==> src/rtl/temp_disp_pkg.sv <==
// Shared types and constants for the temperature 7-segment display slice:
// conversion FSM encoding, active-low segment codes and BCD sizing.
package temp_disp_pkg;

  typedef enum logic [1:0] {
    IDLE  = 2'd0,
    SHIFT = 2'd1,
    DONE  = 2'd2
  } conv_state_t;

  localparam int BIN_W      = 20;
  localparam int BCD_DIGITS = 5;
  localparam int BCD_W      = 4 * BCD_DIGITS;

  localparam logic [BIN_W-1:0] SAT_MAX = 20'd99_999;

  localparam logic [7:0] SEG_0     = 8'hC0;
  localparam logic [7:0] SEG_1     = 8'hF9;
  localparam logic [7:0] SEG_2     = 8'hA4;
  localparam logic [7:0] SEG_3     = 8'hB0;
  localparam logic [7:0] SEG_4     = 8'h99;
  localparam logic [7:0] SEG_5     = 8'h92;
  localparam logic [7:0] SEG_6     = 8'h82;
  localparam logic [7:0] SEG_7     = 8'hF8;
  localparam logic [7:0] SEG_8     = 8'h80;
  localparam logic [7:0] SEG_9     = 8'h90;
  localparam logic [7:0] SEG_MINUS = 8'hBF;
  localparam logic [7:0] SEG_BLANK = 8'hFF;
  localparam logic [7:0] DP_MASK   = 8'h7F;

  function automatic logic [7:0] seg_code(input logic [3:0] d);
    logic [7:0] c;
    case (d)
      4'd0:    c = SEG_0;
      4'd1:    c = SEG_1;
      4'd2:    c = SEG_2;
      4'd3:    c = SEG_3;
      4'd4:    c = SEG_4;
      4'd5:    c = SEG_5;
      4'd6:    c = SEG_6;
      4'd7:    c = SEG_7;
      4'd8:    c = SEG_8;
      4'd9:    c = SEG_9;
      default: c = SEG_BLANK;
    endcase
    return c;
  endfunction

endpackage

==> src/rtl/bin2bcd_seq.sv <==
// Sequential double-dabble converter: one iteration per clock, 20 binary bits
// into five BCD digits, with a start/busy/done handshake.
module bin2bcd_seq
  import temp_disp_pkg::*;
(
  input  logic             clk,
  input  logic             rst_n,
  input  logic             start,
  input  logic [BIN_W-1:0] bin_in,
  output logic             busy,
  output logic             done,
  output logic [BCD_W-1:0] bcd_out
);

  conv_state_t      state;
  logic [4:0]       iter;
  logic [BIN_W-1:0] bin_sr;
  logic [BCD_W-1:0] bcd_sr;
  logic [BCD_W-1:0] bcd_adj;

  function automatic logic [BCD_W-1:0] dabble_adjust(input logic [BCD_W-1:0] b);
    logic [BCD_W-1:0] r;
    r = b;
    for (int i = 0; i < BCD_DIGITS; i++) begin
      if (b[4*i +: 4] >= 4'd5) r[4*i +: 4] = b[4*i +: 4] + 4'd3;
    end
    return r;
  endfunction

  always_comb bcd_adj = dabble_adjust(bcd_sr);

  always_ff @(posedge clk or negedge rst_n) begin
    if (!rst_n) begin
      state <= IDLE;
      iter  <= '0;
    end else begin
      case (state)
        IDLE: begin
          iter <= '0;
          if (start) state <= SHIFT;
        end
        SHIFT: begin
          iter <= iter + 5'd1;
          if (iter == 5'd19) state <= DONE;
        end
        DONE:    state <= IDLE;
        default: state <= IDLE;
      endcase
    end
  end

  // Shift datapath: loaded on start, adjusted-then-shifted each SHIFT cycle
  always_ff @(posedge clk) begin
    if (state == IDLE && start) begin
      bin_sr <= bin_in;
      bcd_sr <= '0;
    end else if (state == SHIFT) begin
      {bcd_sr, bin_sr} <= {bcd_adj[BCD_W-2:0], bin_sr, 1'b0};
    end
  end

  assign busy    = (state != IDLE);
  assign done    = (state == DONE);
  assign bcd_out = bcd_sr;

endmodule

==> src/rtl/temp_seg_display.sv <==
// Converts a signed-magnitude temperature (hundredths of a degree) to BCD and
// scans it onto a 6-digit common-anode display as [-]DDD.DD.
module temp_seg_display
  import temp_disp_pkg::*;
#(
  parameter int SCAN_CNT_MAX = 49_999
) (
  input  logic        clk,
  input  logic        rst_n,
  input  logic [19:0] temp_data,
  input  logic        sign,
  output logic [5:0]  sel,
  output logic [7:0]  seg
);

  localparam int CNT_W = (SCAN_CNT_MAX > 0) ? $clog2(SCAN_CNT_MAX + 1) : 1;
  localparam logic [CNT_W-1:0] CNT_LAST = CNT_W'(SCAN_CNT_MAX);

  function automatic logic [BIN_W-1:0] sat_value(input logic [BIN_W-1:0] v);
    return (v > SAT_MAX) ? SAT_MAX : v;
  endfunction

  logic             first_pend;
  logic             snap_sign;
  logic [BIN_W-1:0] snap_val;
  logic [BIN_W-1:0] sat_in;
  logic             start;
  logic             busy;
  logic             done;
  logic [BCD_W-1:0] bcd;

  logic [3:0]       disp_d [BCD_DIGITS];
  logic             disp_sign;
  logic             mag_nz;

  logic [CNT_W-1:0] scan_cnt;
  logic [2:0]       scan_idx;
  logic [5:0]       sel_nxt;
  logic [7:0]       seg_nxt;

  // Compare against the saturated value so an over-range input settles instead
  // of retriggering conversions forever.
  assign sat_in = sat_value(temp_data);
  assign start  = !busy && (first_pend || ({sign, sat_in} != {snap_sign, snap_val}));

  always_ff @(posedge clk or negedge rst_n) begin
    if (!rst_n) begin
      first_pend <= 1'b1;
      snap_sign  <= 1'b0;
      snap_val   <= '0;
    end else if (start) begin
      first_pend <= 1'b0;
      snap_sign  <= sign;
      snap_val   <= sat_in;
    end
  end

  bin2bcd_seq u_bin2bcd (
    .clk     (clk),
    .rst_n   (rst_n),
    .start   (start),
    .bin_in  (sat_in),
    .busy    (busy),
    .done    (done),
    .bcd_out (bcd)
  );

  always_ff @(posedge clk or negedge rst_n) begin
    if (!rst_n) begin
      for (int i = 0; i < BCD_DIGITS; i++) disp_d[i] <= '0;
      disp_sign <= 1'b0;
    end else if (done) begin
      for (int i = 0; i < BCD_DIGITS; i++) disp_d[i] <= bcd[4*i +: 4];
      disp_sign <= snap_sign;
    end
  end

  always_ff @(posedge clk or negedge rst_n) begin
    if (!rst_n) begin
      scan_cnt <= '0;
      scan_idx <= '0;
    end else if (scan_cnt == CNT_LAST) begin
      scan_cnt <= '0;
      scan_idx <= (scan_idx == 3'd5) ? 3'd0 : scan_idx + 3'd1;
    end else begin
      scan_cnt <= scan_cnt + 1'b1;
    end
  end

  assign mag_nz = (disp_d[4] != 4'd0) || (disp_d[3] != 4'd0) || (disp_d[2] != 4'd0) ||
                  (disp_d[1] != 4'd0) || (disp_d[0] != 4'd0);

  always_comb begin
    seg_nxt = SEG_BLANK;
    case (scan_idx)
      3'd5: seg_nxt = (disp_sign && mag_nz) ? SEG_MINUS : SEG_BLANK;
      3'd4: seg_nxt = (disp_d[4] == 4'd0) ? SEG_BLANK : seg_code(disp_d[4]);
      3'd3: seg_nxt = (disp_d[4] == 4'd0 && disp_d[3] == 4'd0) ? SEG_BLANK
                                                                : seg_code(disp_d[3]);
      3'd2: seg_nxt = seg_code(disp_d[2]) & DP_MASK;
      3'd1: seg_nxt = seg_code(disp_d[1]);
      3'd0: seg_nxt = seg_code(disp_d[0]);
      default: seg_nxt = SEG_BLANK;
    endcase
  end

  assign sel_nxt = ~(6'b000001 << scan_idx);

  // Output stage: sel and seg registered together so a digit never tears
  always_ff @(posedge clk or negedge rst_n) begin
    if (!rst_n) begin
      sel <= 6'b111111;
      seg <= SEG_BLANK;
    end else begin
      sel <= sel_nxt;
      seg <= seg_nxt;
    end
  end

endmodule

==> config.mk <==
export PLATFORM = asap7
export DESIGN_NAME = temp_seg_display
export DESIGN_NICKNAME = d
export VERILOG_FILES = /design/src/rtl/temp_disp_pkg.sv /design/src/rtl/bin2bcd_seq.sv /design/src/rtl/temp_seg_display.sv
export SDC_FILE = /design/constraint.sdc
export NUM_CORES = 1
export LEC_CHECK = 0
export BUFFER_PORTS_ARGS = -buffer_cell BUFx4_ASAP7_75t_R
export CAP_MARGIN = 20
export CORE_MARGIN = 0.5
export CORE_UTILIZATION = 55
export CORNER = TC
export DETAILED_ROUTE_END_ITERATION = 8
export PLACE_DENSITY = 0.75
export SYNTH_ARGS = -nofsm -noshare
export SYNTH_HDL_FRONTEND = slang
export SYNTH_SLANG_ARGS = --single-unit
==> constraint.sdc <==
# times in ps, capacitances in fF
create_clock -name clk -period 500 [get_ports clk]
set_clock_uncertainty 10 [all_clocks]
set_input_delay 100 -clock clk [delete_from_list [all_inputs] [get_ports clk]]
set_output_delay 100 -clock clk [all_outputs]
set_load 10 [all_outputs]
==> asap7_excerpts/config.mk <==
# Some lines of asap7/config.mk
# A value set with ?= is a default, which the design's own settings replace.
export DONT_USE_CELLS          = *x1p*_ASAP7* *xp*_ASAP7*
export DONT_USE_CELLS          += SDF* ICG*
export IO_PLACER_H             ?= M4
export IO_PLACER_V             ?= M5
export PLACE_DENSITY ?= 0.60
export MIN_ROUTING_LAYER       ?= M2
export MIN_CLK_ROUTING_LAYER   ?= M4
export MAX_ROUTING_LAYER       ?= M7
==> asap7_excerpts/tech.lef <==
# Some lines of asap7/lef/asap7_tech_1x_201209.lef
LAYER M2
  TYPE ROUTING ;
  DIRECTION HORIZONTAL ;
  WIDTH 0.018 ;
  PITCH 0.045 0.036 ;
END M2
LAYER M3
  TYPE ROUTING ;
  DIRECTION VERTICAL ;
  PITCH 0.036 ;
  WIDTH 0.018 ;
END M3
LAYER M4
  TYPE ROUTING ;
  DIRECTION HORIZONTAL ;
  PITCH 0.048 ;
  WIDTH 0.024 ;
END M4
LAYER M5
  TYPE ROUTING ;
  DIRECTION VERTICAL ;
  PITCH 0.048 ;
  WIDTH 0.024 ;
END M5
LAYER M6
  TYPE ROUTING ;
  DIRECTION HORIZONTAL ;
  PITCH 0.064 ;
  WIDTH 0.032 ;
END M6
LAYER M7
  TYPE ROUTING ;
  DIRECTION VERTICAL ;
  PITCH 0.064 ;
  WIDTH 0.032 ;
  TYPE ROUTING ;
  DIRECTION VERTICAL ;
END M7
# Some lines of asap7/lef/asap7sc7p5t_28_R_1x_220121a.lef
SITE asap7sc7p5t
  CLASS CORE ;
  SIZE 0.054 BY 0.270 ;
END asap7sc7p5t
==> asap7_excerpts/setRC.tcl <==
# Some lines of asap7/setRC.tcl
# kohm/um and fF/um, for estimates until the routed wires are extracted.
set_layer_rc -layer M2 -resistance 4.62311E-02 -capacitance 1.84542E-01
set_layer_rc -layer M3 -resistance 3.63251E-02 -capacitance 1.53955E-01
set_layer_rc -layer M4 -resistance 2.03083E-02 -capacitance 1.89434E-01
set_layer_rc -layer M5 -resistance 1.93005E-02 -capacitance 1.71593E-01
set_layer_rc -layer M6 -resistance 1.18619E-02 -capacitance 1.76146E-01
set_layer_rc -layer M7 -resistance 1.25311E-02 -capacitance 1.47030E-01
set_wire_rc -signal -resistance 3.23151E-02 -capacitance 1.73323E-01
set_wire_rc -clock -resistance 5.13971E-02 -capacitance 1.44549E-01
==> asap7_excerpts/cells.lib <==
/* An excerpt, not the whole library; the values are those that the flow read. Cells: for some kinds
   of gate, the type with the most instances after synthesis of run 1. It also covers part of the
   worst setup path after layout of run 1. Delay tables are given for some arcs of that path, cut to
   the rows and columns near its slews and loads. Where several tables fit an arc's edges, the
   slowest sets its delay; tables that set no delay on this path are left out. All files have the
   units and conditions of the first. Other cells, attributes and tables are omitted. */
/* asap7/lib/NLDM/asap7sc7p5t_AO_RVT_TT_nldm_211120.lib.gz */
library (asap7sc7p5t_AO_RVT_TT_nldm_211120) {
  delay_model : table_lookup;
  capacitive_load_unit (1,ff);
  leakage_power_unit : "1pW";
  time_unit : "1ps";
  voltage_unit : "1V";
  nom_temperature : 25;
  nom_voltage : 0.7;
  operating_conditions (PVT_0P7V_25C) {
    process : 1;
    temperature : 25;
    voltage : 0.7;
  }
  lu_table_template (delay_template_7x7_x1) {
    variable_1 : input_net_transition;
    variable_2 : total_output_net_capacitance;
  }
  cell (AO21x1_ASAP7_75t_R) {
    area : 0.08748;
    leakage_power () {
      value : 121.333;
    }
    pin (Y) {
      direction : output;
      function : "(A1 * A2) + (B)";
    }
    pin (A1) {
      direction : input;
      capacitance : 0.556025;
    }
    pin (A2) {
      direction : input;
      capacitance : 0.57002;
    }
    pin (B) {
      direction : input;
      capacitance : 0.570737;
    }
  }
  cell (AO222x2_ASAP7_75t_R) {
    area : 0.17496;
    pin (Y) {
      direction : output;
      function : "(A1 * A2) + (B1 * B2) + (C1 * C2)";
      timing () {
        related_pin : "B1";
        timing_sense : positive_unate;
        timing_type : combinational;
        when : "(A1 * !A2 * B2 * !C1 * !C2)";
        cell_rise (delay_template_7x7_x1) {
          index_1 ("40, 80");
          index_2 ("1.44, 2.88");
          values ( \
            "36.3678, 40.1995", \
            "45.3742, 49.4714" \
          );
        }
      }
    }
    pin (A1) {
      direction : input;
      capacitance : 0.547959;
    }
    pin (A2) {
      direction : input;
      capacitance : 0.514666;
    }
    pin (B1) {
      direction : input;
      capacitance : 0.544398;
    }
    pin (B2) {
      direction : input;
      capacitance : 0.499046;
    }
    pin (C1) {
      direction : input;
      capacitance : 0.589144;
    }
    pin (C2) {
      direction : input;
      capacitance : 0.545787;
    }
  }
}
/* asap7/lib/NLDM/asap7sc7p5t_INVBUF_RVT_TT_nldm_220122.lib.gz */
library (asap7sc7p5t_INVBUF_RVT_TT_nldm_211120) {
  lu_table_template (delay_template_7x7_x1) {
    variable_1 : input_net_transition;
    variable_2 : total_output_net_capacitance;
  }
  cell (BUFx6f_ASAP7_75t_R) {
    area : 0.1458;
    pin (Y) {
      direction : output;
      function : "A";
      timing () {
        related_pin : "A";
        timing_sense : positive_unate;
        timing_type : combinational;
        cell_fall (delay_template_7x7_x1) {
          index_1 ("10, 20, 40");
          index_2 ("11.52, 23.04");
          values ( \
            "23.7036, 30.4251", \
            "27.2467, 33.9522", \
            "33.501, 40.2615" \
          );
        }
      }
    }
    pin (A) {
      direction : input;
      capacitance : 1.20287;
    }
  }
  cell (INVx1_ASAP7_75t_R) {
    area : 0.04374;
    leakage_power () {
      value : 51.1588;
    }
    pin (Y) {
      direction : output;
      function : "!A";
    }
    pin (A) {
      direction : input;
      capacitance : 0.619928;
    }
  }
}
/* asap7/lib/NLDM/asap7sc7p5t_OA_RVT_TT_nldm_211120.lib.gz */
library (asap7sc7p5t_OA_RVT_TT_nldm_211120) {
  lu_table_template (delay_template_7x7_x1) {
    variable_1 : input_net_transition;
    variable_2 : total_output_net_capacitance;
  }
  cell (OA21x2_ASAP7_75t_R) {
    area : 0.10206;
    leakage_power () {
      value : 177.822;
    }
    pin (Y) {
      direction : output;
      function : "(A1 * B) + (A2 * B)";
    }
    pin (A1) {
      direction : input;
      capacitance : 0.554684;
    }
    pin (A2) {
      direction : input;
      capacitance : 0.584891;
    }
    pin (B) {
      direction : input;
      capacitance : 0.572654;
    }
  }
  cell (OAI21x1_ASAP7_75t_R) {
    area : 0.11664;
    pin (Y) {
      direction : output;
      function : "(!A1 * !A2) + (!B)";
      timing () {
        related_pin : "A2";
        timing_sense : negative_unate;
        timing_type : combinational;
        cell_rise (delay_template_7x7_x1) {
          index_1 ("20, 40");
          index_2 ("5.76, 11.52, 23.04");
          values ( \
            "34.0502, 56.3046, 100.952", \
            "39.3948, 61.8334, 106.403" \
          );
        }
      }
    }
    pin (A1) {
      direction : input;
      capacitance : 1.1124;
    }
    pin (A2) {
      direction : input;
      capacitance : 0.952497;
    }
    pin (B) {
      direction : input;
      capacitance : 1.25069;
    }
  }
}
/* asap7/lib/NLDM/asap7sc7p5t_SEQ_RVT_TT_nldm_220123.lib */
library (asap7sc7p5t_SEQ_RVT_TT_nldm_220123) {
  cell (DFFASRHQNx1_ASAP7_75t_R) {
    area : 0.37908;
    leakage_power () {
      value : 288.555;
    }
    pin (QN) {
      direction : output;
      function : "IQN";
    }
    pin (CLK) {
      direction : input;
      capacitance : 0.462899;
    }
    pin (D) {
      direction : input;
      capacitance : 0.561679;
    }
    pin (RESETN) {
      direction : input;
      capacitance : 0.73979;
    }
    pin (SETN) {
      direction : input;
      capacitance : 1.07945;
    }
    ff (IQN,IQNN) {
      clear : "!SETN";
      clocked_on : "CLK";
      next_state : "!D";
      preset : "!RESETN";
    }
  }
}
/* asap7/lib/NLDM/asap7sc7p5t_SIMPLE_RVT_TT_nldm_211120.lib.gz */
library (asap7sc7p5t_SIMPLE_RVT_TT_nldm_211120) {
  lu_table_template (delay_template_7x7_x1) {
    variable_1 : input_net_transition;
    variable_2 : total_output_net_capacitance;
  }
  cell (NAND2x1_ASAP7_75t_R) {
    area : 0.08748;
    leakage_power () {
      value : 91.2355;
    }
    pin (Y) {
      direction : output;
      function : "(!A) + (!B)";
    }
    pin (A) {
      direction : input;
      capacitance : 0.990183;
    }
    pin (B) {
      direction : input;
      capacitance : 0.990331;
    }
  }
  cell (OR4x1_ASAP7_75t_R) {
    area : 0.10206;
    pin (Y) {
      direction : output;
      function : "(A) + (B) + (C) + (D)";
      timing () {
        related_pin : "D";
        timing_sense : positive_unate;
        timing_type : combinational;
        cell_fall (delay_template_7x7_x1) {
          index_1 ("10, 20");
          index_2 ("0.72, 1.44, 2.88, 5.76, 11.52");
          values ( \
            "37.6846, 41.7428, 48.3407, 59.393, 79.099", \
            "39.549, 43.6281, 50.2253, 61.2706, 80.98" \
          );
        }
      }
    }
    pin (A) {
      direction : input;
      capacitance : 0.596175;
    }
    pin (B) {
      direction : input;
      capacitance : 0.551855;
    }
    pin (C) {
      direction : input;
      capacitance : 0.547777;
    }
    pin (D) {
      direction : input;
      capacitance : 0.567232;
    }
  }
  cell (OR5x1_ASAP7_75t_R) {
    area : 0.11664;
    pin (Y) {
      direction : output;
      function : "(A) + (B) + (C) + (D) + (E)";
      timing () {
        related_pin : "A";
        timing_sense : positive_unate;
        timing_type : combinational;
        cell_fall (delay_template_7x7_x1) {
          index_1 ("10, 20");
          index_2 ("0.72, 1.44");
          values ( \
            "37.5952, 42.1319", \
            "39.6662, 44.2094" \
          );
        }
      }
    }
    pin (A) {
      direction : input;
      capacitance : 0.516661;
    }
    pin (B) {
      direction : input;
      capacitance : 0.469667;
    }
    pin (C) {
      direction : input;
      capacitance : 0.468006;
    }
    pin (D) {
      direction : input;
      capacitance : 0.468636;
    }
    pin (E) {
      direction : input;
      capacitance : 0.505944;
    }
  }
}
# Word level (Yosys, flattened, before mapping)
# Memory sizes are Yosys's and may differ from the RTL's.
# Cells that the tools add are included.
[classes]
n_shift = 1
n_reduce_logical = 23
n_bitwise = 1
muxes = 18
n_eq_ne = 12
n_addsub = 8
order_cmp = 6
[ops]
columns = ["cell", "n"]
rows = [
  ["$mux 20", 3],
  ["$pmux 8 s6", 1],
  ["$ne 21x21->1", 1],
  ["$ge 4x3->1 const B", 5],
  ["$gt 20x17->1 const B", 1],
  ["$reduce_bool 4->1", 5],
  ["$add 16x1->16 const B", 1],
  ["$add 4x2->4 const B", 4],
  ["$eq 16x16->1 const B", 1],
  ["$mux 16", 1],
  ["$mux 4", 4],
  ["$mux 8", 2],
  ["$pmux 5 s2", 1],
  ["$logic_not 4->1", 2],
  ["$mux 7", 1],
  ["$eq 3x2->1 const B", 2],
  ["$eq 3x3->1 const B", 2],
  ["$mux 3", 2],
  ["$not 6->6", 1],
  ["$reduce_bool 2->1", 3],
  ["$shl 1x3->6 const A", 1],
  ["$add 5x1->5 const B", 1],
  ["$eq 5x5->1 const B", 1],
  ["$logic_or 1x1->1", 5],
  ["other kinds (13)", 18],
]
[word_totals]
mem_count = 5
wordCells = 91
romBits = 560
reg_bits = 123
in_bits = 23
out_inout_bits = 14
[memory_table]
columns = ["memory", "words", "width", "read_ports", "rd_ports_with_merged_regs", "write_ports", "line", "rtl"]
rows = [
  ["(name not given)", 16, 7, 1, 0, 0, "temp_disp_pkg.sv:33", "case (d)"],
  ["(name not given)", 16, 7, 1, 0, 0, "temp_disp_pkg.sv:33", ""],
  ["(name not given)", 16, 7, 1, 0, 0, "temp_disp_pkg.sv:33", ""],
  ["(name not given)", 16, 7, 1, 0, 0, "temp_disp_pkg.sv:33", ""],
  ["(name not given)", 16, 7, 1, 0, 0, "temp_disp_pkg.sv:33", ""],
]

# Longest topological paths before layout
# Gate-level depths: netlist of run 1.
[logic_depth]
word_depth = 8
mapped_depth = 12
depth_no_buf = 8

# By module
# A second synthesis of run 1 with hierarchy kept.
[unflattened]
cells_unflattened = 740
hier_area_um2 = 97.526
[by_module_without_submodules]
columns = ["mod", "cells_each", "area_each_um2", "seq_area_each_um2", "n_inst"]
rows = [
  ["temp_seg_display", 481, 64.721, 27.294, 1],
  ["bin2bcd_seq", 259, 32.805, 14.318, 1],
]

# Least setup slack after synthesis of run 1
# Ideal clock, no wire load.
[synth_path]
path_type = "in2reg"
from = "in temp_data[17]"
to = "reg first_pend"
required_ps = 471.2
stages = 11
path_buffers = 3
arrival_ps = 432.1
slack_ps = 39.2
setup_ps = 18.8
cell_sequence = "OR3x1 -> BUFx6f -> OR3x1 -> OA211x2 -> OR4x1 -> OR5x1 -> OR4x1 -> BUFx6f -> NAND2x2 -> BUFx3 -> AND2x2"
[synth_via]
elab_chain_cells = 5
[synth_lines]
columns = ["element", "line", "rtl"]
rows = [
  ["start, declared", "temp_seg_display.sv:10", "input logic [19:0] temp_data,"],
  ["$gt 20x17->1", "temp_seg_display.sv:20", "return (v > SAT_MAX) ? SAT_MAX : v;"],
  ["$mux 20 *", "temp_seg_display.sv:20", ""],
  ["$ne 21x21->1 *", "temp_seg_display.sv:44", "assign start = !busy && (first_pend || ({sign, sat_in} != {snap_sign, snap_val}));"],
  ["$logic_or 1x1->1 *", "temp_seg_display.sv:44", ""],
  ["$logic_and 1x1->1 *", "temp_seg_display.sv:44", ""],
  ["end signal, assigned", "temp_seg_display.sv:48", "first_pend <= 1'b1;"],
  ["end signal, assigned", "temp_seg_display.sv:52", "first_pend <= 1'b0;"],
  ["end, declared", "temp_seg_display.sv:23", "logic first_pend;"],
]
# Mark *: on every way between the ends. The rest lies on a longest branch, timed or not.
# A chain may end at the register's enable or synchronous reset.

# Worst setup path after layout of run 1
[layout_path]
from = "in temp_data[17]"
to = "reg u_bin2bcd.bin_sr[4]"
[layout_via]
elab_chain_cells = 7
elab_cells_between_ends = 8
classes_between = "order compare: 1; eq/ne: 1; mux: 2; reduce/logical: 4"
[layout_lines]
columns = ["element", "line", "rtl"]
rows = [
  ["$gt 20x17->1", "temp_seg_display.sv:20", ""],
  ["$mux 20 *", "temp_seg_display.sv:20", ""],
  ["$ne 21x21->1", "temp_seg_display.sv:44", ""],
  ["$logic_or 1x1->1", "temp_seg_display.sv:44", ""],
  ["$logic_and 1x1->1", "temp_seg_display.sv:44", ""],
  ["$logic_and 1x1->1", "bin2bcd_seq.sv:54", "if (state == IDLE && start) begin"],
  ["$mux 20 or $reduce_bool 2->1 (tied branches)", "-", ""],
  ["end signal, assigned", "bin2bcd_seq.sv:55", "bin_sr <= bin_in;"],
  ["end signal, assigned", "bin2bcd_seq.sv:58", "{bcd_sr, bin_sr} <= {bcd_adj[BCD_W-2:0], bin_sr, 1'b0};"],
  ["end, declared", "bin2bcd_seq.sv:17", "logic [BIN_W-1:0] bin_sr;"],
]
# Marks and branches as above.

# Cells and area after synthesis of run 1, for the excerpt's cell types
[synth_cells_by_type]
columns = ["cell", "n", "total_area_um2"]
rows = [
  ["INVx1", 107, 4.680],
  ["DFFASRHQNx1", 79, 29.947],
  ["AO21x1", 64, 5.599],
  ["OA21x2", 52, 5.307],
  ["NAND2x1", 45, 3.937],
  ["OAI21x1", 16, 1.866],
  ["OR4x1", 8, 0.816],
  ["OR5x1", 7, 0.816],
  ["AO222x2", 5, 0.875],
  ["BUFx6f", 5, 0.729],
  ["types not in the excerpt (26)", 369, 46.773],
  ["total", 757, 101.346],
]

# Worst setup path after layout of run 1, arc by arc
# Loads are pin plus wire capacitance. Wire resistance can move a delay away from a plain table lookup.
[layout_path_start]
path_type = "in2reg"
input_arrival_ps = 100.0
[layout_path_arcs]
columns = ["cell", "pins", "edges", "input_wire_delay_ps", "input_slew_ps", "load_fF", "arc_delay_ps", "out_arrival_ps"]
rows = [
  ["BUFx4", "A -> Y", "fall -> fall", 0.0, 0.1, 0.66, 21.8, 121.8],
  ["OR3x1", "C -> Y", "fall -> fall", 0.1, 9.5, 7.69, 54.8, 176.7],
  ["OR3x1", "C -> Y", "fall -> fall", 0.6, 60.5, 0.58, 36.8, 214.1],
  ["OA211x2", "B -> Y", "fall -> fall", 0.1, 11.6, 0.63, 35.1, 249.3],
  ["OR4x1", "D -> Y", "fall -> fall", 0.0, 12.7, 0.75, 38.3, 287.6],
  ["OR5x1", "A -> Y", "fall -> fall", 0.1, 14.0, 0.68, 38.1, 325.9],
  ["OR4x1", "D -> Y", "fall -> fall", 0.1, 15.5, 3.33, 51.0, 377.0],
  ["BUFx6f", "A -> Y", "fall -> fall", 0.2, 32.7, 17.87, 33.7, 410.9],
  ["OAI21x1", "A2 -> Y", "fall -> rise", 2.8, 28.9, 6.07, 37.4, 451.1],
  ["AO222x2", "B1 -> Y", "rise -> rise", 0.7, 63.4, 0.64, 39.4, 491.2],
]
[layout_path_end]
arrival_ps = 491.2
required_ps = 553.2
slack_ps = 62.0

==> results of run 1 <==
[flip-flops by register name, indices dropped and copies added, names as in the netlist, 2 cells and up]
name and flops:
disp_d 20, scan_cnt 16, scan_idx 3, seg 7
sel 6, snap_val 17, u_bin2bcd.bcd_out 20, u_bin2bcd.bin_sr 20
u_bin2bcd.iter 5, u_bin2bcd.state 2
[worst paths after layout]
kind	startpoint	to	slack [ps]	cells after the start
max	temp_data[17]	u_bin2bcd.bin_sr[4]	62	10
max in group asynchronous	rst_n	sel[1]	335	1
max reg2reg	scan_cnt[0]	scan_cnt[15]	90	8
min in group asynchronous	rst_n	disp_d[2]	46	1
min reg2reg	u_bin2bcd.bin_sr[18]	u_bin2bcd.bin_sr[19]	40	1
min	u_bin2bcd.bin_sr[18]	u_bin2bcd.bin_sr[19]	40	1
[layout by cell type (no fill, tap or decap), types with 6 or more instances in the layout]
master and instances:
INVx1_ASAP7_75t_R 107, DFFASRHQNx1_ASAP7_75t_R 79, TIEHIx1_ASAP7_75t_R 79, AO21x1_ASAP7_75t_R 64
OA21x2_ASAP7_75t_R 52, NAND2x1_ASAP7_75t_R 45, DFFHQNx1_ASAP7_75t_R 40, BUFx4_ASAP7_75t_R 39
OR3x1_ASAP7_75t_R 36, AND2x2_ASAP7_75t_R 33, AND4x1_ASAP7_75t_R 31, AND3x1_ASAP7_75t_R 30
NOR2x1_ASAP7_75t_R 18, AO221x1_ASAP7_75t_R 18, AO32x1_ASAP7_75t_R 18, OA211x2_ASAP7_75t_R 17
BUFx10_ASAP7_75t_R 17, OAI21x1_ASAP7_75t_R 16, AOI21x1_ASAP7_75t_R 15, XOR2x2_ASAP7_75t_R 14
OR2x2_ASAP7_75t_R 11, XNOR2x2_ASAP7_75t_R 11, OAI22x1_ASAP7_75t_R 11, OR4x1_ASAP7_75t_R 8
AOI211x1_ASAP7_75t_R 7, OR5x1_ASAP7_75t_R 7, AO22x2_ASAP7_75t_R 7, BUFx3_ASAP7_75t_R 7
BUFx6f_ASAP7_75t_R 6
[kinds of logic (layout without fill, tap and decap cells)]
group | Yosys count | after routing | synth area share, %
AOI/OAI and AO/OA | 234 | 234 | 26.3
xor gates and xnor gates | 25 | 25 | 3.96
other | 1 | 79 | 0.0432
buffers and inverters | 156 | 188 | 8.57
and+or+nand+nor | 222 | 222 | 20.1
DFF | 119 | 119 | 41.1
[per-stage QoR]
step | instances | util, % | hold slack, ps | TNS, ps | instance area [sq um]
floorplan | 835 | - | 40.6 | 0 | 105
global route | 967 | 62.4 | 33.9 | 0 | 114
global placement | 935 | 59.7 | 42.5 | -89.0 | 109
detailed placement | 935 | 59.7 | 43.4 | -130 | 109
finish | 967 | 62.4 | 39.6 | 0 | 114
CTS | 967 | 62.4 | 36.9 | 0 | 114
[cells in the mapped netlist (all sizes together), types with 8 or more instances]
cell	number	area (sq um)
OAI21	16	1.87
OAI22	11	1.60
OA21	52	5.31
DFFASRHQN	79	29.9
AO21	64	5.60
AND2	34	3.03
AND4	31	3.16
XOR2	14	2.25
OR3	36	3.15
AO32	18	2.10
OR2	11	0.962
AOI21	15	1.75
AO221	18	2.62
AND3	30	2.62
XNOR2	11	1.76
DFFHQN	40	11.7
BUF	49	4.01
OA211	17	1.98
OR4	8	0.816
NAND2	46	4.08
INV	107	4.68
AO22	8	1.15
NOR2	18	1.57
[worst max-delay path: stages]
cell and delay, ps:
BUFx4_ASAP7_75t_R 22, OR3x1_ASAP7_75t_R 55, OR3x1_ASAP7_75t_R 37, OA211x2_ASAP7_75t_R 35, OR4x1_ASAP7_75t_R 38, OR5x1_ASAP7_75t_R 38, OR4x1_ASAP7_75t_R 51, BUFx6f_ASAP7_75t_R 34
OAI21x1_ASAP7_75t_R 37, AO222x2_ASAP7_75t_R 39
[power by group through the flow]
stage | sequential [W] | clock [W] | combinational, W
floorplan | 0.000499 | 0 | 0.000671
detailed placement | 0.000542 | 0 | 0.000698
CTS | 0.000536 | 0.000296 | 0.000701
finish | 0.000537 | 0.000294 | 0.000704
global route | 0.000545 | 0.000307 | 0.000733
global placement | 0.000538 | 0 | 0.000687
[layout make-up]
class                      instances  area share, %
clock buffer                      30           4.15
inverter                         107           4.12
clock inverter                     2          0.128
sequential                       119           36.6
multi-input combinational        481           44.9
timing repair buffer              49           4.54
tap                              100           2.56
tie                               79           3.04
[routing by layer]
layer,routed length [microns],vias to the layer above
M5,33,2
M1,-,2776
M7,0,-
M2,640,3958
M3,1010,402
M6,0,0
M4,136,46
==> qor.yml, run 1 <==
fmax_ghz: 2.28
route.vias.total: 7184
syn_inst: 757
placement.setup.worst_slack_ps: -14.1
cts_made_buffers: 17
timing_hold_violations_final: 0
drv.max_cap_violation_count: 0
netlist_area_sq_um: 101
fp.dieW_microns: 14.6
starting_density_of_the_core_pct: 55.6
filler_cell_count: 933
combPwrFrac_pct: 45.9
result_of_the_run: "complete, no violations"
std_cell_rows: 50
area_used_by_sequential_logic_in_the_layout_sq_um: 41.6
p_switching_w: 0.000568
routed_via_density: 7.43
ys.warnings.count: 1
timing_worst_slew_pin_value_ps: 215
worst_hold_path_type: "register to register"
final_antenna_net_count: 0
grt_setup_unrepaired: "no"
sw_frac_of_total_pct: 37.0
multi_input_comb_area_sq_um: 51.0
timing.final.crit_share_pct: 87.6
synth.yosys.seq_area_share_pct: 41.1
area_growth_syn_to_layout_pct: 12.2
post_drt_wl_per_cell_microns: 1.88
clock_tree.buffer_depth: 2
die_h_microns: 14.6
detailedPlacementHpwl_microns: 1300
core_sq_um: 182
category_of_the_worst_setup_path_capture_point: "register"
post_cts_resize_count: 0
ys_ff_latch: 119
gpl.final_weighted_congestion: 0.648
async_reset_ff_share_pct: 66.4
leakage_nw: 88.9
global_route.overflow_total: 0
ctsRootBufferMaster: "BUFx4_ASAP7_75t_R"
total_power_w: 0.00153
critical_path_class: "input pin to register"
groute.layer.m3.usage_pct: 24.3
nets: 877
ir_drop_uv: 3840
power_density_nw_per_um2: 13500
io_buffers: 36
timing.max_slew.rel_slack_pct: 32.7
first_pass_grt_wire_length_microns: 3000
clkLatencyLatePin_ps: 83
remaining_drcs: 0
layout-drive-gt1-share_pct: 27.1
fin_ws_ps: 62.0
first_global_vias: 6680
syn_area_per_cell_sq_um: 0.134
n_antenna_cell: 0
num_io_pins: 37
share_clk_of_total_power_pct: 19.1
clock_sinks: 119
global_route.usage.m4_pct: 2.21
post-cts-setup-buffer-count: 0
most_common_flop_cell_mapped_by_yosys: "DFFASRHQNx1_ASAP7_75t_R"
setup_viol_count_final: 0
crit_path_start_kind: "input pin"
first_iter_violations: 287
critPathArrivalTime_ps: 491
tritoncts: "done"
detailedRoute.firstPassIterationCount: 4
pwr-share-seq_pct: 35.0
ys_types: 36
grt_max_degree: 80
p_int_w: 0.000967
critical_path_peak_fanout: 26
critical_path_required_ps: 553
cts.hold.buffers_added: 0
cts.htree.levels: 4
most_crowded_layer_after_global_routing: "M3"
worst_setup_hold_path_clk_slew_ps: 13
wl_microns: 1820
timing.final.max_slew_violations: 0
dieArea_sq_um: 212
final_period_minus_worst_setup_slack_ps: 438
global_route.usage.m2_pct: 22.9
track_usage_pct: 10.8
Note: power is estimated with default switching activity, not from simulation.
==> run 2: changes to the inputs <==
==> constraint.sdc (replaced) <==
# times in ps, capacitances in fF
create_clock -name clk -period 407 [get_ports clk]
set_clock_uncertainty 10 [all_clocks]
set_input_delay 81.4 -clock clk [delete_from_list [all_inputs] [get_ports clk]]
set_output_delay 81.4 -clock clk [all_outputs]
set_load 10 [all_outputs]
==> run 2 against run 1 <==
Via count increased by 1.1%. Non-clock buffer count increased by 25. Hold slack got worse by 18 ps. Critical path depth unchanged.
==> qor.yml, run 2 (synthesis gave the netlist of run 1 again) <==
first_global_vias: 6735
fin_ws_ps: 2.18
worst-path-buf-inv: 2
critPathArrivalTime_ps: 464
post-cts-setup-buffer-count: 0
dpl-instance-area_sq_um: 111
route.vias.total: 7264
critical_path_peak_fanout: 12
first_iter_violations: 237
timing.critical_path.depth: 10
crit_family: "simple AND/OR/NAND/NOR gates"
tritoncts: "done"
cts.htree.levels: 4
rr_worst_depth: 8
final_antenna_net_count: 0
routed_via_density: 7.32
postLayoutCoreUtil_pct: 63.7
std_cell_rows: 50
grt_setup_unrepaired: "no"
ir_drop_uv: 4310
combPwrFrac_pct: 46.4
area_growth_syn_to_layout_pct: 14.6
dieArea_sq_um: 212
layout-drive-gt1-share_pct: 29.1
clock_tree.buffer_depth: 2
layout.cells.non_filler: 992
sw_frac_of_total_pct: 37.0
wl_microns: 1820
post_cts_resize_count: 0
detailedRoute.firstPassIterationCount: 4
gpl.final_weighted_congestion: 0.609
pwr-share-seq_pct: 34.3
category_of_the_worst_setup_path_capture_point: "register"
share_clk_of_total_power_pct: 19.3
multi_input_comb_area_sq_um: 51.1
detailedPlacementHpwl_microns: 1330
p_int_w: 0.00121
crit_path_start_kind: "input pin"
leakage_nw: 93.0
cts_made_buffers: 17
core_sq_um: 182
num_io_pins: 37
critical_path_class: "input pin to register"
most_frequent_standard_cell_in_the_layout_excluding_fill_and_tap_cells: "INVx1_ASAP7_75t_R"
remaining_drcs: 0
final_period_minus_worst_setup_slack_ps: 405
die_h_microns: 14.6
layout_cell_area_excl_fill_sq_um: 116
fmax_ghz: 2.47
nets: 902
m4RoutedLength_microns: 124
timing_worst_slew_pin_value_ps: 224
ctsRootBufferMaster: "BUFx4_ASAP7_75t_R"
worst_hold_path_type: "input pin to async pin"
placement.setup.worst_slack_ps: -72.0
setup_viol_count_final: 0
grt_max_degree: 80
filler_cell_count: 948
worst_setup_hold_path_clk_slew_ps: 13
post_drt_wl_per_cell_microns: 1.84
setup_tns_ps: 0
fp.dieW_microns: 14.6
global_route.overflow_total: 0
timing_hold_violations_final: 0
n_antenna_cell: 0
crit_path_cell_trace: "BUFx4 -> OR3x1 -> OR3x1 -> OA211x2 -> OR4x1 -> OR5x1 -> OR4x1 -> BUFx3 -> AND3x1 -> AO22x2"
critical_path.slowest_cell: "OR3x1_ASAP7_75t_R"
drv.max_cap_violation_count: 0
p_switching_w: 0.000709
power_density_nw_per_um2: 16500
timing.final.crit_share_pct: 99.5
routed-wl-m3_microns: 1000
starting_density_of_the_core_pct: 55.6
clock_sinks: 119
timing.final.max_slew_violations: 0
result_of_the_run: "complete, no violations"
timing.max_slew.rel_slack_pct: 29.9
track_usage_pct: 10.8
io_buffers: 36
cts.hold.buffers_added: 0
critical-path-max-stage-delay_ps: 54
wirelength_m2_microns: 662
first_pass_grt_wire_length_microns: 3020
area_used_by_sequential_logic_in_the_layout_sq_um: 41.6
clkLatencyLatePin_ps: 85
numPlacedInstances: 960
layout_common_cells: "INVx1_ASAP7_75t_R, DFFASRHQNx1_ASAP7_75t_R, TIEHIx1_ASAP7_75t_R, AO21x1_ASAP7_75t_R, OA21x2_ASAP7_75t_R"
critical_path_required_ps: 467
-- run 2: power groups by stage --
stage / Clock (W) / Combinational, W / Sequential [W]
global route: 0.000385 / 0.000926 / 0.000667
detailed placement: 0 / 0.000881 / 0.000665
floorplan: 0 / 0.000836 / 0.000613
finish: 0.000369 / 0.000889 / 0.000658
CTS: 0.000371 / 0.000885 / 0.000657
global placement: 0 / 0.000867 / 0.000660
-- run 2: path summary, 6_finish.rpt --
kind	start	end	slack (ps)
max in group asynchronous	rst_n	sel[1]	265
min in group clk	sign	snap_sign	31
setup / recovery	temp_data[18]	snap_val[13]	2
hold / removal	rst_n	disp_d[2]	21
hold reg to reg	u_bin2bcd.bin_sr[18]	u_bin2bcd.bin_sr[19]	39
setup reg to reg	scan_cnt[2]	scan_cnt[15]	17
-- run 2: cell type report --
type	count	area share (%)
Multi-Input combinational cell	481	44.0
Sequential cell	119	35.8
Timing Repair Buffer	74	6.33
Inverter	107	4.03
Clock buffer	26	3.92
Tie cell	79	2.98
Tap cell	100	2.51
Clock inverter	6	0.377
-- run 2: per-stage QoR --
stage / total power, W / hold slack (ps)
after global routing: 0.00198 / 25.8
after CTS: 0.00191 / 27.5
after global placement: 0.00153 / 41.6
final: 0.00192 / 21.5
after floorplan: 0.00145 / 40.5
after detailed placement: 0.00155 / 43.4
-- run 2: routing by layer --
metal / vias up / part of all wire, % / global-route usage, %
M7: - / 0 / 0
M6: 0 / 0 / 0
M5: 0 / 1.8 / 2.55
M4: 40 / 6.8 / 2.60
M3: 337 / 55 / 24.1
M2: 4061 / 36 / 23.3
M1: 2826 / - / -
-- run 2: worst reg2reg max path: stages, from the launching register on --
cell and delay, ps:
DFFASRHQNx1_ASAP7_75t_R 69, OR4x1_ASAP7_75t_R 54, OR4x1_ASAP7_75t_R 46, OR3x1_ASAP7_75t_R 45, OR4x1_ASAP7_75t_R 48, OR2x2_ASAP7_75t_R 31
OR3x1_ASAP7_75t_R 37, INVx1_ASAP7_75t_R 12, AO21x1_ASAP7_75t_R 19
==> run 3: changes to the inputs <==
--- a/config.mk
+++ b/config.mk
@@ -11,6 +11,7 @@
 export CORE_UTILIZATION = 55
 export CORNER = TC
 export DETAILED_ROUTE_END_ITERATION = 8
+export MAX_ROUTING_LAYER = M5
 export PLACE_DENSITY = 0.75
 export SYNTH_ARGS = -nofsm -noshare
 export SYNTH_HDL_FRONTEND = slang
==> run 3 against run 2 <==
Die area is the same. Global-route usage grew 3.2 points. Highest routed layer unchanged. Via count decreased by 0.92%. Register-to-register slack better by 2 ps. Largest cell class unchanged. Largest power group unchanged. Utilization rose by 0.22 points. Total power increased by 1.2%.
==> qor.yml, run 3 (synthesis gave the netlist of run 1 again) <==
wl_microns: 1790
die_h_microns: 14.6
io_buffers: 36
clkLatencyLatePin_ps: 85
dieArea_sq_um: 212
grt_max_degree: 80
track_usage_pct: 14.0
final_antenna_net_count: 0
crit_path_start_kind: "input pin"
core_sq_um: 182
setup_viol_count_final: 0
critical_path.slowest_cell: "OR3x1_ASAP7_75t_R"
timing.final.max_slew_violations: 0
starting_density_of_the_core_pct: 55.6
timing_worst_slew_pin_value_ps: 231
global_route.overflow_total: 0
cts.hold.buffers_added: 0
tritoncts: "done"
timing_hold_violations_final: 0
timing.max_slew.rel_slack_pct: 27.7
grt_setup_unrepaired: "no"
layout_common_cells: "INVx1_ASAP7_75t_R, DFFASRHQNx1_ASAP7_75t_R, TIEHIx1_ASAP7_75t_R, AO21x1_ASAP7_75t_R, OA21x2_ASAP7_75t_R"
post-cts-setup-buffer-count: 0
critical_path_peak_fanout: 12
routed_via_density: 7.26
critical_path_class: "input pin to register"
final_period_minus_worst_setup_slack_ps: 406
filler_cell_count: 958
gpl.final_weighted_congestion: 0.684
critical-path-max-stage-delay_ps: 55
worst-path-buf-inv: 2
first_global_vias: 6691
drv.max_cap_violation_count: 0
critical_path_required_ps: 467
clock_sinks: 119
total_power_w: 0.00194
std_cell_rows: 50
remaining_drcs: 0
clock_tree.buffer_depth: 2
post_cts_resize_count: 0
category_of_the_worst_setup_path_capture_point: "register"
layout-drive-gt1-share_pct: 29.1
crit_path_cell_trace: "BUFx4 -> OR3x1 -> OR3x1 -> OA211x2 -> OR4x1 -> OR5x1 -> OR4x1 -> BUFx3 -> AND3x1 -> AO22x2"
worst_hold_path_type: "input pin to async pin"
detailedPlacementHpwl_microns: 1330
first_iter_violations: 212
crit_family: "simple AND/OR/NAND/NOR gates"
route.vias.total: 7197
area_used_by_sequential_logic_in_the_layout_sq_um: 41.6
fp.dieW_microns: 14.6
multi_input_comb_area_sq_um: 51.1
power_density_nw_per_um2: 16600
worstSetupStartpoint: "temp_data[18]"
n_antenna_cell: 0
crit_reg_reg_startpoint: "scan_cnt[2]"
most_frequent_standard_cell_in_the_layout_excluding_fill_and_tap_cells: "INVx1_ASAP7_75t_R"
fmax_ghz: 2.46
num_io_pins: 37
leakage_nw: 93.7
timing.final.crit_share_pct: 99.9
detailedRoute.firstPassIterationCount: 4
nets: 902
ir_drop_uv: 4830
numPlacedInstances: 960
postLayoutCoreUtil_pct: 63.9
result_of_the_run: "complete, no violations"
layout.cells.non_filler: 992
area_growth_syn_to_layout_pct: 15.0
first_pass_grt_wire_length_microns: 3000
worst_setup_hold_path_clk_slew_ps: 13
critPathArrivalTime_ps: 466
setup_tns_ps: 0
cts.htree.levels: 4
cts_made_buffers: 17
ctsRootBufferMaster: "BUFx4_ASAP7_75t_R"
post_drt_wl_per_cell_microns: 1.80
run 3: per-layer routing:
metal	vias to the layer above	track usage, %	wire length [microns]
M7	-	-	0
M6	0	-	0
M5	0	2.76	35
M4	41	2.57	120
M3	381	23.8	976
M2	3949	23.1	655
M1	2826	-	-
run 3: final timing paths:
| kind | endpoint | slack [ps] | depth (start not counted) |
|---|---|---|---|
| setup / recovery | snap_val[13] | 0.6 | 10 |
| hold / removal | disp_d[2] | 18 | 1 |
| setup reg to reg | scan_cnt[15] | 18 | 8 |
| hold reg to reg | u_bin2bcd.bin_sr[18] | 40 | 1 |
| max in group asynchronous | sel[1] | 264 | 1 |
| min in group clk | snap_sign | 29 | 3 |
run 3: layout make-up:
type	instances	area share [%]
Multi-Input combinational cell	481	43.9
Sequential cell	119	35.7
Timing Repair Buffer	74	6.31
Clock buffer	27	4.30
Inverter	107	4.02
Tie cell	79	2.97
Tap cell	100	2.50
Clock inverter	5	0.313
run 3: power breakdown:
part	internal, W	switching (W)	leakage (nW)	total (W)
registers	0.000511	0.000149	22.5	0.000659
logic	0.000470	0.000416	63.5	0.000886
clock network	0.000253	0.000140	7.72	0.000393
total	0.00123	0.000705	93.7	0.00194
run 3: per-stage QoR:
step | cell area (sq um) | worst slack [ps] | hold WS, ps
4_1_cts | 117 | 6.56 | 26.3
3_3_place_gp | 111 | -68.5 | 41.6
2_1_floorplan | 105 | -29.1 | 40.5
6_report | 117 | 0.595 | 18.4
5_1_grt | 117 | 1.43 | 24.0
3_5_place_dp | 111 | -72.0 | 44.3
